**src/rtl/bcd_to_bin.sv**
```systemverilog
// Sequential BCD-to-binary converter (reverse double-dabble), one bit per clock.
// The new_data/new_ack/done handshake matches the binary-to-BCD converter.
module bcd_to_bin #(
    parameter int N = 16,
    parameter int M = 20
) (
    input  logic         clk,
    input  logic         rst_n,
    input  logic [M-1:0] data_in,
    input  logic         new_data,
    output logic [N-1:0] data_out,
    output logic         done,
    output logic         new_ack,
    output logic         err_digit,
    output logic         overflow
);
    localparam int D  = M / 4;
    localparam int CW = (N > 1) ? $clog2(N) : 1;

    typedef enum logic [1:0] {IDLE, CONVERSION, DONE} state_t;

    state_t        state, state_nxt;
    logic [CW-1:0] cnt;
    logic [M-1:0]  bcd, bcd_shift, bcd_step;
    logic [N-1:0]  bin, bin_step;
    logic [D-1:0]  bad_nib;
    logic          bad_digit, last_step;

    // Shift {bcd,bin} right by one; the bit leaving the BCD side enters the binary MSB.
    assign bcd_shift = {1'b0, bcd[M-1:1]};
    assign bin_step  = {bcd[0], bin[N-1:1]};

    // Any digit that received a carry from above (>= 8 after the shift) gets -3.
    for (genvar g = 0; g < D; g++) begin : g_digit
        assign bcd_step[4*g +: 4] = bcd_shift[4*g+3] ? bcd_shift[4*g +: 4] - 4'd3
                                                     : bcd_shift[4*g +: 4];
        assign bad_nib[g] = data_in[4*g +: 4] > 4'd9;
    end

    assign bad_digit = |bad_nib;
    assign last_step = (cnt == CW'(N - 1));

    always_ff @(posedge clk or negedge rst_n) begin
        if (!rst_n) state <= IDLE;
        else        state <= state_nxt;
    end

    always_comb begin
        state_nxt = state;
        new_ack   = 1'b0;
        done      = (state == DONE);
        case (state)
            IDLE, DONE: begin
                if (new_data && rst_n) begin
                    new_ack   = 1'b1;
                    state_nxt = bad_digit ? DONE : CONVERSION;
                end else begin
                    state_nxt = IDLE;
                end
            end
            CONVERSION: if (last_step) state_nxt = DONE;
            default:    state_nxt = IDLE;
        endcase
    end

    always_ff @(posedge clk or negedge rst_n) begin
        if (!rst_n) begin
            cnt       <= '0;
            bcd       <= '0;
            bin       <= '0;
            data_out  <= '0;
            err_digit <= 1'b0;
            overflow  <= 1'b0;
        end else if (new_ack) begin
            bcd <= data_in;
            bin <= '0;
            cnt <= '0;
            if (bad_digit) begin
                data_out  <= '0;
                err_digit <= 1'b1;
                overflow  <= 1'b0;
            end
        end else if (state == CONVERSION) begin
            bcd <= bcd_step;
            bin <= bin_step;
            if (last_step) begin
                cnt       <= '0;
                data_out  <= bin_step;
                overflow  <= |bcd_step;
                err_digit <= 1'b0;
            end else begin
                cnt <= cnt + 1'b1;
            end
        end
    end
endmodule
```
**config.mk**
```make
export PLATFORM = ihp-sg13g2
export DESIGN_NAME = bcd_to_bin
export DESIGN_NICKNAME = d
export VERILOG_FILES = /design/src/rtl/bcd_to_bin.sv
export SDC_FILE = /design/constraint.sdc
export NUM_CORES = 1
export LEC_CHECK = 0
export BUFFER_PORTS_ARGS = -buffer_cell sg13g2_buf_2
export CAP_MARGIN = 40
export CORE_AREA = 18 18 162 165
export CTS_BUF_LIST = sg13g2_buf_16
export DETAILED_ROUTE_END_ITERATION = 10
export DIE_AREA = 0 0 180 183
export GPL_TIMING_DRIVEN = 0
export SLEW_MARGIN = 25
export SYNTH_ARGS = -nofsm -noshare
export SYNTH_HDL_FRONTEND = slang
export SYNTH_SLANG_ARGS = --single-unit
```
**constraint.sdc**
```tcl
create_clock -name clk -period 1.9 [get_ports clk]
set_input_delay 0.19 -clock clk [delete_from_list [all_inputs] [get_ports clk]]
set_output_delay 0.19 -clock clk [all_outputs]
set_load 0.005 [all_outputs]
```
==> metrics.csv, run 1 <==
stage;metric;value;unit
floorplanning;Die Span Y;183;µm
critical_path;critical path data arrival time;1.51;ns
cts;clock buffer depth;2;
cts;CTS Buf Count;17;
sta;max-fanout violation count;1;
min_path;HP Class;in -> reg;
power_and_ir_drop;worst vdd ir;0.009532;V
logic_synthesis;Post-synth top flop;dfrbpq_1;
grt;largest net degree at the start of global routing;17;
cts;cts hold-fix bufs;0;
status;failing checks;fanout limit;
sta;RSZ-0062 raised after global routing;no;
sta;Least-Margin Pin Slew;0.2414;ns
finish;layout cell share with drive strength beyond 1;23.22;%
sta;Clock Skew;0.007313;ns
power_and_ir_drop;Power, Total;4.143;mW
routing;WL Metal4;213;µm
cts;clock root buffer;buf_16;
critical_path;crit path capture type;primary output;
logic_synthesis;sequential area share after synthesis;56.79;%
placement;placed insts;358;
routing;DR vias/cell;6.079;
logic_synthesis;Syn Std Cell Area;0.005089;mm²
grt;vias in the first global route;2476;
critical_path;worst-path fanout max;8;
power_and_ir_drop;internal power;3.359;mW
routing;Metal3 routed WL;4998;µm
finish;post-layout net count;399;
routing;Metal2 wire length;5705;µm
power_and_ir_drop;Leak;921.3;nW
logic_synthesis;Mapped Nets;313;
sta;Final Critical Period;1.703;ns
cts;post_cts resized;8;
power_and_ir_drop;power density over the cells;640.0;mW/mm²
floorplanning;Tap Count;0;
logic_synthesis;dominant cells by area after synthesis;dfrbpq_1 57%, o21ai_1 9.6%, nand2_1 9.0%;
critical_path;WP data required;1.71;ns
floorplanning;row count;38;
placement;Final GP Congestion;0.4876;
grt;total congestion overflow;0;
sta;FMAX;587.0;MHz
finish;final std cells w/o fill;379;
logic_synthesis;post-synth top area share;56.79;%
routing;TritonRoute pass-1 iters;4;
placement;I/O Buffers;42;
grt;gr usage total;4.629;%
cts;CTS tree;done;
power_and_ir_drop;Sw Share;18.90;%
routing;DRT antenna net count;0;
logic_synthesis;count of cell types in the netlist;29;
critical_path;crit path kind;in -> out;
sta;WHS;0.1551;ns
cts;H-tree Lvls;4;
logic_synthesis;largest area contributor in the netlist;dfrbpq_1;
logic_synthesis;Synth top cells by count;63 x nand2_1, 59 x dfrbpq_1, 54 x o21ai_1;
logic_synthesis;flops & latches, synth;59;
routing;WL/cell;28.90;µm
flow_run;Max-Cap Viols;0;
sta;Slew HR;90.37;%
logic_synthesis;top-count cell post-synth;nand2_1;
cts;postcts setup bufs;0;
floorplanning;full die area;0.03294;mm²
finish;# diodes;0;
floorplanning;Core ar.;0.02062;mm²
critical_path;startpoint types;input port;
sta;Slew Viols, Final;0;
power_and_ir_drop;P_sw;0.7829;mW
grt;first-pass GRT wire length;16810;µm
routing;DRT iter0 DRCs;86;
logic_synthesis;Yosys Warn Count;1;
floorplanning;I/O pins;43;
cts;TritonCTS sink count;59;
floorplanning;Die X-Extent;180;µm
power_and_ir_drop;Reg power frac;47.9;%
logic_synthesis;Syn Area/Cell;17.55;µm²
grt;initial antenna violation count;0;
cts;Worst-path clk slew;0.02;ns
power_and_ir_drop;Combinational Power Share;9.8;%
power_and_ir_drop;clock share of power;42.4;%
routing;total wire length;10950;µm
logic_synthesis;Mapped Cells;290;
routing;DRC violations left;0;
cts;Clock Latency Late Sink;0.21;ns
status;outcome;finished with violations;
sta;part of the cycle the worst path needs;89.65;%
placement;post-detail-place hpwl;8257;µm
floorplanning;Initial Util;24.69;%
sta;setup violators final;0;
finish;area delta synth->final;27.20;%
routing;DR vias;2304;
sta;Fin. Hold Viols;0;
[power by group through the flow]
stage	Clock, mW	Sequential [mW]	Combinational, mW
after floorplan	0	1.96	0.270
after global placement	0	1.99	0.370
after detailed placement	0	1.99	0.395
after CTS	1.77	1.98	0.404
after global routing	1.83	2.00	0.448
final	1.76	1.98	0.404
[sequential cells by signal, indices dropped and copies added (netlist names)]
name,flops
data_out,16
overflow,1
bcd,20
cnt,4
bin,15
state,2
err_digit,1
[cell families after synthesis]
| group | synth area share (%) |
|---|---|
| multiplexers | 1.070 |
| flip-flops | 56.79 |
| AND/OR/NAND/NOR | 18.61 |
| XOR/XNOR | 3.708 |
| AO/OA/AOI/OAI | 13.36 |
| buffers and inverters | 6.453 |
[worst paths after layout]
| path | start | to | slack, ns | depth (start not counted) |
|---|---|---|---|---|
| worst max-delay path | rst_n | new_ack | 0.20 | 11 |
| worst min-delay path | data_in[7] | bcd[7]$_DFFE_PN0P_ | 0.16 | 3 |
| worst max register to register | state[0]$_DFFE_PN0P_ | bcd[18]$_DFFE_PN0P_ | 0.38 | 10 |
| worst min register to register | data_out[8]$_DFFE_PN0P_ | data_out[8]$_DFFE_PN0P_ | 0.28 | 2 |
| max in group asynchronous | rst_n | bcd[5]$_DFFE_PN0P_ | 1.00 | 4 |
| min in group asynchronous | rst_n | state[0]$_DFFE_PN0P_ | 0.33 | 2 |
[cell type report]
| class | count | area, µm² |
|---|---|---|
| timing repair buffer | 67 | 586.1 |
| sequential | 59 | 2890 |
| fill | 1380 | 14140 |
| buffer | 15 | 235.9 |
| inverter | 16 | 92.53 |
| multi-input combinational | 200 | 1871 |
| clock inverter | 5 | 27.22 |
| clock buffer | 17 | 771.1 |
[metrics by stage]
stage	utilization, %	TNS, ns	worst slack, ns	instance area [µm²]
global route	31.40	0	0.09152	6474
CTS	31.41	0	0.02202	6476
floorplan	-	0	0.9321	5089
finish	31.40	0	0.1966	6474
detailed placement	27.45	-13.83	-0.5188	5659
global placement	26.54	-0.03556	-0.03556	5470
[critical path, cell delays in order]
cell and delay, ns:
buf_2 0.10, buf_4 0.14, buf_4 0.14, nand3b_1 0.14, buf_4 0.12, buf_2 0.14, inv_4 0.04, buf_2 0.13
buf_1 0.12, buf_2 0.16, buf_2 0.11
[layer usage]
layer / GRT usage, % / part of all wire (%)
Metal5: 0 / 0.32
Metal4: 0.09637 / 1.9
Metal3: 7.513 / 46
Metal2: 11.40 / 52
[placed cells by master (no fill, tap or decap)]
cell type   n
nand3_1     5
xor2_1      5
nor2_1     12
or2_1       1
a22oi_1     7
nand4_1     3
inv_4       1
nand2_1    63
buf_16     19
and2_1      1
and4_1      1
buf_8       2
o21ai_1    54
buf_4       4
inv_1      20
nor2b_1     3
nor3_1      3
buf_2      49
a221oi_1    6
nand2b_1    3
nor4_1      4
nand3b_1    2
nand2_2    12
buf_1      25
xnor2_1     8
a21oi_1     3
dfrbpq_1   59
nor2_2      1
mux2_1      3
Power figures use the tool's default switching activity.
==> run 2, diff against run 1 <==
--- a/config.mk
+++ b/config.mk
@@ -7,10 +7,10 @@
 export LEC_CHECK = 0
 export BUFFER_PORTS_ARGS = -buffer_cell sg13g2_buf_2
 export CAP_MARGIN = 40
-export CORE_AREA = 18 18 162 165
+export CORE_AREA = 35 35 179 182
 export CTS_BUF_LIST = sg13g2_buf_16
 export DETAILED_ROUTE_END_ITERATION = 10
-export DIE_AREA = 0 0 180 183
+export DIE_AREA = 0 0 214 217
 export GPL_TIMING_DRIVEN = 0
 export SLEW_MARGIN = 25
 export SYNTH_ARGS = -nofsm -noshare
==> metrics.csv, run 2 (synthesized netlist as in run 1, its figures left out) <==
stage;metric;value;unit;change
finish;most frequent cells in the layout;63 x nand2_1, 59 x dfrbpq_1, 54 x o21ai_1, 48 x buf_2, 27 x buf_1;;was 63 x nand2_1, 59 x dfrbpq_1, 54 x o21ai_1, 49 x buf_2, 25 x buf_1
power_and_ir_drop;power density over the cells;642.1;mW/mm²;was 640.0 mW/mm²
sta;Slew HR;90.16;%;was 90.37%
sta;max-fanout violation count;1;;unchanged
critical_path;worst-path fanout max;8;;unchanged
cts;Worst-path clk slew;0.02;ns;about the same
routing;total wire length;11730;µm;was 10,950 µm
critical_path;WP data required;1.97;ns;was 1.71 ns
cts;clock buffer depth;2;;unchanged
floorplanning;Tap Count;0;;unchanged
sta;RSZ-0062 raised after global routing;no;;unchanged
power_and_ir_drop;P_sw;0.7919;mW;was 0.7829 mW
cts;CTS tree;done;;unchanged
flow_run;Max-Cap Viols;0;;unchanged
cts;clock root buffer;buf_16;;unchanged
sta;Final Critical Period;1.674;ns;was 1.703 ns
routing;WL Metal4;214;µm;was 213 µm
sta;Clock Skew;0.01355;ns;was 0.007313 ns
critical_path;Buf+Inv Stages, Crit Path;7;;was 10
cts;CTS Buf Count;17;;unchanged
routing;DRC violations left;0;;unchanged
finish;area delta synth->final;27.02;%;was 27.20%
finish;final core utilization;31.36;%;was 31.40%
sta;Slew Viols, Final;0;;unchanged
finish;# diodes;0;;unchanged
placement;Final GP Congestion;0.4955;;was 0.4876
power_and_ir_drop;Combinational Power Share;9.7;%;was 9.8%
cts;Clock Latency Late Sink;0.22;ns;was 0.21 ns
grt;largest net degree at the start of global routing;17;;unchanged
placement;post-placement cell area;0.005652;mm²;was 0.005659 mm²
finish;register area;0.002890;mm²;unchanged
cts;postcts setup bufs;0;;unchanged
critical_path;crit path capture type;flip-flop;;was primary output
critical_path;critical-path cell list;buf_2 > buf_1 > buf_4 > nand3b_1 > nand2b_1 > o21ai_1 > buf_8 > buf_2 > buf_16 > buf_1 > nand2_2 > o21ai_1;;was buf_2 > buf_4 > buf_4 > nand3b_1 > buf_4 > buf_2 > inv_4 > buf_2 > buf_1 > buf_2 > buf_2
sta;FMAX;597.2;MHz;was 587.0 MHz
status;failing checks;fanout limit;;unchanged
floorplanning;row count;38;;unchanged
finish;Biggest register;bcd;;unchanged
placement;dpl ws;-0.3527;ns;was -0.5188 ns
finish;post-layout net count;399;;unchanged
power_and_ir_drop;internal power;3.358;mW;was 3.359 mW
routing;DR vias/cell;6.050;;was 6.079
power_and_ir_drop;clock share of power;42.5;%;was 42.4%
routing;DRT iter0 DRCs;168;;was 86
power_and_ir_drop;Leak;928.5;nW;was 921.3 nW
min_path;HP Class;in -> reg;;unchanged
grt;first-pass GRT wire length;17690;µm;was 16,810 µm
finish;layout cell share with drive strength beyond 1;22.69;%;was 23.22%
sta;part of the cycle the worst path needs;88.13;%;was 89.65%
routing;Metal3 routed WL;5019;µm;was 4998 µm
cts;TritonCTS sink count;59;;unchanged
floorplanning;Die Span Y;217;µm;was 183 µm
critical_path;Crit-path slowest cell;buf_4;;was buf_2
finish;top flop regs;bcd: 20 flops, data_out: 16 flops, bin: 15 flops;;unchanged
cts;H-tree Lvls;4;;unchanged
finish;footprint of the multi-input gates;0.001871;mm²;unchanged
floorplanning;Die X-Extent;214;µm;was 180 µm
routing;TritonRoute pass-1 iters;4;;unchanged
power_and_ir_drop;Reg power frac;47.8;%;was 47.9%
power_and_ir_drop;worst vdd ir;0.003605;V;was 0.009532 V
floorplanning;I/O pins;43;;unchanged
critical_path;Largest stage delay, worst path;0.18;ns;was 0.16 ns
grt;initial antenna violation count;0;;unchanged
placement;post-detail-place hpwl;9234;µm;was 8257 µm
finish;fill count;1359;;was 1,380
grt;gr usage total;3.530;%;was 4.629%
placement;I/O Buffers;42;;unchanged
sta;Fin. Hold Viols;0;;unchanged
finish;max FFs per register;20;;unchanged
floorplanning;full die area;0.04644;mm²;was 0.03294 mm²
critical_path;critical path data arrival time;1.75;ns;was 1.51 ns
critical_path;crit path kind;in -> reg;;was in -> out
finish;most common cell after layout, fill and taps aside;nand2_1;;unchanged
sta;Least-Margin Pin Slew;0.2467;ns;was 0.2414 ns
sta;Setup WS post-layout;0.2255;ns;was 0.1966 ns
routing;WL/cell;30.96;µm;was 28.90 µm
routing;Metal2 wire length;6498;µm;was 5705 µm
grt;vias in the first global route;2432;;was 2,476
power_and_ir_drop;Sw Share;19.08;%;was 18.90%
critical_path;startpoint types;input port;;unchanged
floorplanning;Core ar.;0.02062;mm²;unchanged
sta;setup violators final;0;;unchanged
status;outcome;finished with violations;;unchanged
routing;DRT antenna net count;0;;unchanged
floorplanning;Initial Util;24.69;%;unchanged
power_and_ir_drop;Power, Total;4.151;mW;was 4.143 mW
grt;total congestion overflow;0;;unchanged
finish;cell area after layout;0.006465;mm²;was 0.006474 mm²
critical_path;CP delay by family, top;buffers and inverters;;unchanged
routing;DR vias;2293;;was 2,304
-- run 2: stage by stage --
stage               cells  TNS (ns)  hold slack, ns
finish                379         0          0.1529
detailed placement    357    -7.490          0.2755
floorplan             290         0          0.2626
CTS                   379         0          0.1300
global placement      332  -0.09267          0.2686
global route          379         0          0.1624
-- run 2: power groups by stage --
stage	Sequential [mW]	Combinational [mW]	Clock (mW)
floorplan	1.96	0.270	0
global placement	1.99	0.373	0
detailed placement	1.99	0.402	0
CTS	1.98	0.406	1.78
global route	2.00	0.452	1.83
finish	1.98	0.404	1.76
-- run 2: cell type report --
type | count | area share [%]
plain buffers | 15 | 3.649
clock buffers | 17 | 11.93
clock inverters | 5 | 0.4210
inverters | 16 | 1.431
multi-input cells | 200 | 28.94
flip-flops and latches | 59 | 44.71
repair buffers | 67 | 8.925
-- run 2: repair_timing --
action                                  CTS  global route
hold buffers                              0             0
endpoints found under the setup margin   19            14
resized for setup                         3             3
-- run 2: path summary, 6_finish.rpt --
kind	start	to	slack (ns)	depth (start not counted)
worst min-delay path	data_in[7]	bcd[7]$_DFFE_PN0P_	0.15	3
max in group asynchronous	rst_n	bcd[12]$_DFFE_PN0P_	0.95	4
worst max register to register	state[0]$_DFFE_PN0P_	bcd[2]$_DFFE_PN0P_	0.39	9
min in group asynchronous	rst_n	overflow$_DFFE_PN0P_	0.36	2
worst max-delay path	rst_n	err_digit$_DFFE_PN0P_	0.23	12
worst min register to register	data_out[7]$_DFFE_PN0P_	data_out[7]$_DFFE_PN0P_	0.28	2
-- run 2: worst reg2reg max path, stage by stage (launching register included) --
cell      delay, ns
dfrbpq_1       0.20
nand3b_1       0.11
buf_4          0.11
buf_2          0.15
inv_4          0.04
buf_2          0.13
nor2_2         0.16
buf_4          0.15
buf_1          0.19
a221oi_1       0.13
-- run 2: layer usage --
metal,share of wire (%),vias to the layer above,global-route usage (%)
Metal1,-,1206,-
Metal2,55,1043,8.909
Metal3,43,44,5.525
Metal4,1.8,0,0
Metal5,0,-,0
==> run 3, diff against run 2 <==
--- a/config.mk
+++ b/config.mk
@@ -5,7 +5,7 @@
 export SDC_FILE = /design/constraint.sdc
 export NUM_CORES = 1
 export LEC_CHECK = 0
-export BUFFER_PORTS_ARGS = -buffer_cell sg13g2_buf_2
+export BUFFER_PORTS_ARGS = -buffer_cell sg13g2_buf_4
 export CAP_MARGIN = 40
 export CORE_AREA = 35 35 179 182
 export CTS_BUF_LIST = sg13g2_buf_16
==> metrics.csv, run 3 (synthesized netlist as in run 1, its figures left out) <==
stage;metric;value;unit;change
status;outcome;finished with violations;;unchanged
status;failing checks;fanout limit;;unchanged
sta;Sum Neg Setup Slack;0;ns;unchanged
critical_path;startpoint types;input port;;unchanged
finish;register area;0.002890;mm²;unchanged
critical_path;critical path data arrival time;1.77;ns;was 1.75 ns
finish;final core utilization;32.49;%;was 31.36%
finish;footprint of the multi-input gates;0.001871;mm²;unchanged
critical_path;CP dominant cell by count;buf_4;;
placement;I/O Buffers;42;;unchanged
cts;TritonCTS sink count;59;;unchanged
critical_path;WP data required;1.96;ns;was 1.97 ns
sta;setup violators final;0;;unchanged
routing;DRC violations left;0;;unchanged
routing;DRT antenna net count;0;;unchanged
floorplanning;row count;38;;unchanged
floorplanning;Tap Count;0;;unchanged
flow_run;Max-Cap Viols;0;;unchanged
grt;gr usage total;3.497;%;was 3.530%
sta;FMAX;584.3;MHz;was 597.2 MHz
floorplanning;Die Span Y;217;µm;unchanged
finish;top flop regs;bcd: 20 flops, data_out: 16 flops, bin: 15 flops;;unchanged
sta;Slew Viols, Final;0;;unchanged
grt;total congestion overflow;0;;unchanged
power_and_ir_drop;worst vdd ir;0.01620;V;was 0.003605 V
placement;dpl ws;-0.3152;ns;was -0.3527 ns
critical_path;Crit-path slowest cell;buf_4;;unchanged
cts;Worst-path clk slew;0.02;ns;about the same
cts;H-tree Lvls;4;;unchanged
power_and_ir_drop;Power, Total;4.167;mW;was 4.151 mW
routing;DRT iter0 DRCs;84;;was 168
finish;# diodes;0;;unchanged
critical_path;CP delay by family, top;buffers and inverters;;unchanged
cts;cts hold-fix bufs;0;;unchanged
power_and_ir_drop;power density over the cells;622.2;mW/mm²;was 642.1 mW/mm²
finish;post-layout net count;400;;was 399
critical_path;worst-path fanout max;8;;unchanged
finish;Biggest register;bcd;;unchanged
grt;vias in the first global route;2486;;was 2,432
routing;total wire length;11650;µm;was 11,730 µm
power_and_ir_drop;Leak;917.7;nW;was 928.5 nW
routing;DR vias/cell;6.011;;was 6.050
floorplanning;Core ar.;0.02062;mm²;unchanged
cts;clock buffer depth;2;;unchanged
routing;DR vias;2284;;was 2,293
sta;Final Critical Period;1.712;ns;was 1.674 ns
placement;Final GP Congestion;0.4961;;was 0.4955
routing;TritonRoute pass-1 iters;5;;was 4
sta;RSZ-0062 raised after global routing;no;;unchanged
finish;fill count;1349;;was 1,359
floorplanning;Initial Util;24.69;%;unchanged
finish;max FFs per register;20;;unchanged
grt;largest net degree at the start of global routing;17;;unchanged
sta;Fin. Hold Viols;0;;unchanged
floorplanning;Die X-Extent;214;µm;unchanged
critical_path;Largest stage delay, worst path;0.17;ns;was 0.18 ns
sta;max-fanout violation count;1;;unchanged
critical_path;crit path capture type;flip-flop;;unchanged
grt;initial antenna violation count;0;;unchanged
critical_path;Buf+Inv Stages, Crit Path;9;;was 7
cts;Clock Latency Late Sink;0.22;ns;about the same
floorplanning;full die area;0.04644;mm²;unchanged
cts;clock root buffer;buf_16;;unchanged
sta;Least-Margin Pin Slew;0.2681;ns;was 0.2467 ns
routing;WL/cell;30.64;µm;was 30.96 µm
sta;Clock Skew;0.01453;ns;was 0.01355 ns
sta;Setup WS post-layout;0.1885;ns;was 0.2255 ns
critical_path;crit path kind;in -> reg;;unchanged
min_path;HP Class;in -> reg;;unchanged
sta;Slew HR;89.31;%;was 90.16%
finish;area delta synth->final;31.59;%;was 27.02%
critical_path;R2R setup slack;0.34;ns;was 0.39 ns
cts;CTS Buf Count;17;;unchanged
critical_path;critical-path cell list;buf_4 > buf_1 > buf_4 > nand3b_1 > buf_4 > buf_2 > inv_4 > buf_1 > nor2_2 > buf_4 > buf_1 > a221oi_1;;was buf_2 > buf_1 > buf_4 > nand3b_1 > nand2b_1 > o21ai_1 > buf_8 > buf_2 > buf_16 > buf_1 > nand2_2 > o21ai_1
placement;post-detail-place hpwl;9213;µm;was 9234 µm
floorplanning;I/O pins;43;;unchanged
sta;part of the cycle the worst path needs;90.08;%;was 88.13%
cts;CTS tree;done;;unchanged
grt;first-pass GRT wire length;17670;µm;was 17,690 µm
finish;layout cell share with drive strength beyond 1;22.11;%;was 22.69%
finish;most frequent cells in the layout;63 x nand2_1, 59 x dfrbpq_1, 54 x o21ai_1, 45 x buf_4, 30 x buf_1;;was 63 x nand2_1, 59 x dfrbpq_1, 54 x o21ai_1, 48 x buf_2, 27 x buf_1
sta;WHS;0.1402;ns;was 0.1529 ns
finish;most common cell after layout, fill and taps aside;nand2_1;;unchanged
## run 3: per-stage QoR
step,cell area (µm²),cells
after detailed placement,5888,358
final,6697,380
after floorplan,5089,290
after global placement,5699,332
after global routing,6697,380
after CTS,6690,380
## run 3: tightest hold or removal path, cell delays in order
cell,delay [ns]
buf_4,0.06
nand2_1,0.03
o21ai_1,0.04
## run 3: final timing paths
kind                            cells after the start                       to                     from
min in group asynchronous                           2       bcd[0]$_DFFE_PN0P_                    rst_n
worst min-delay path                                3       bcd[7]$_DFFE_PN0P_               data_in[7]
worst max-delay path                               12       bcd[2]$_DFFE_PN0P_                    rst_n
worst max register to register                     10      bcd[18]$_DFFE_PN0P_     state[0]$_DFFE_PN0P_
max in group asynchronous                           4      bcd[19]$_DFFE_PN0P_                    rst_n
worst min register to register                      2  data_out[5]$_DFFE_PN0P_  data_out[5]$_DFFE_PN0P_
## run 3: power breakdown
group	switching (mW)	internal, mW
sequential	0.103	1.88
combinational	0.219	0.200
clock	0.469	1.29
## run 3: timing repair
action	CTS	global route
pin swaps	0	0
endpoints found under the hold margin	0	0
endpoints found under the setup margin	13	9
setup buffers	0	0
gates resized for setup	2	2
## run 3: layout make-up
| cell class | count | area share, % |
|---|---|---|
| clock buffers | 17 | 11.51 |
| multi-input cells | 200 | 27.93 |
| repair buffers | 68 | 12.08 |
| flip-flops and latches | 59 | 43.16 |
| clock inverters | 5 | 0.4064 |
| plain buffers | 15 | 3.522 |
| inverters | 16 | 1.382 |
## run 3: routing by layer
| metal | global-route usage (%) | wire length, µm |
|---|---|---|
| Metal5 | 0 | 0 |
| Metal3 | 5.711 | 5128 |
| Metal4 | 0 | 139 |
| Metal2 | 8.532 | 6376 |
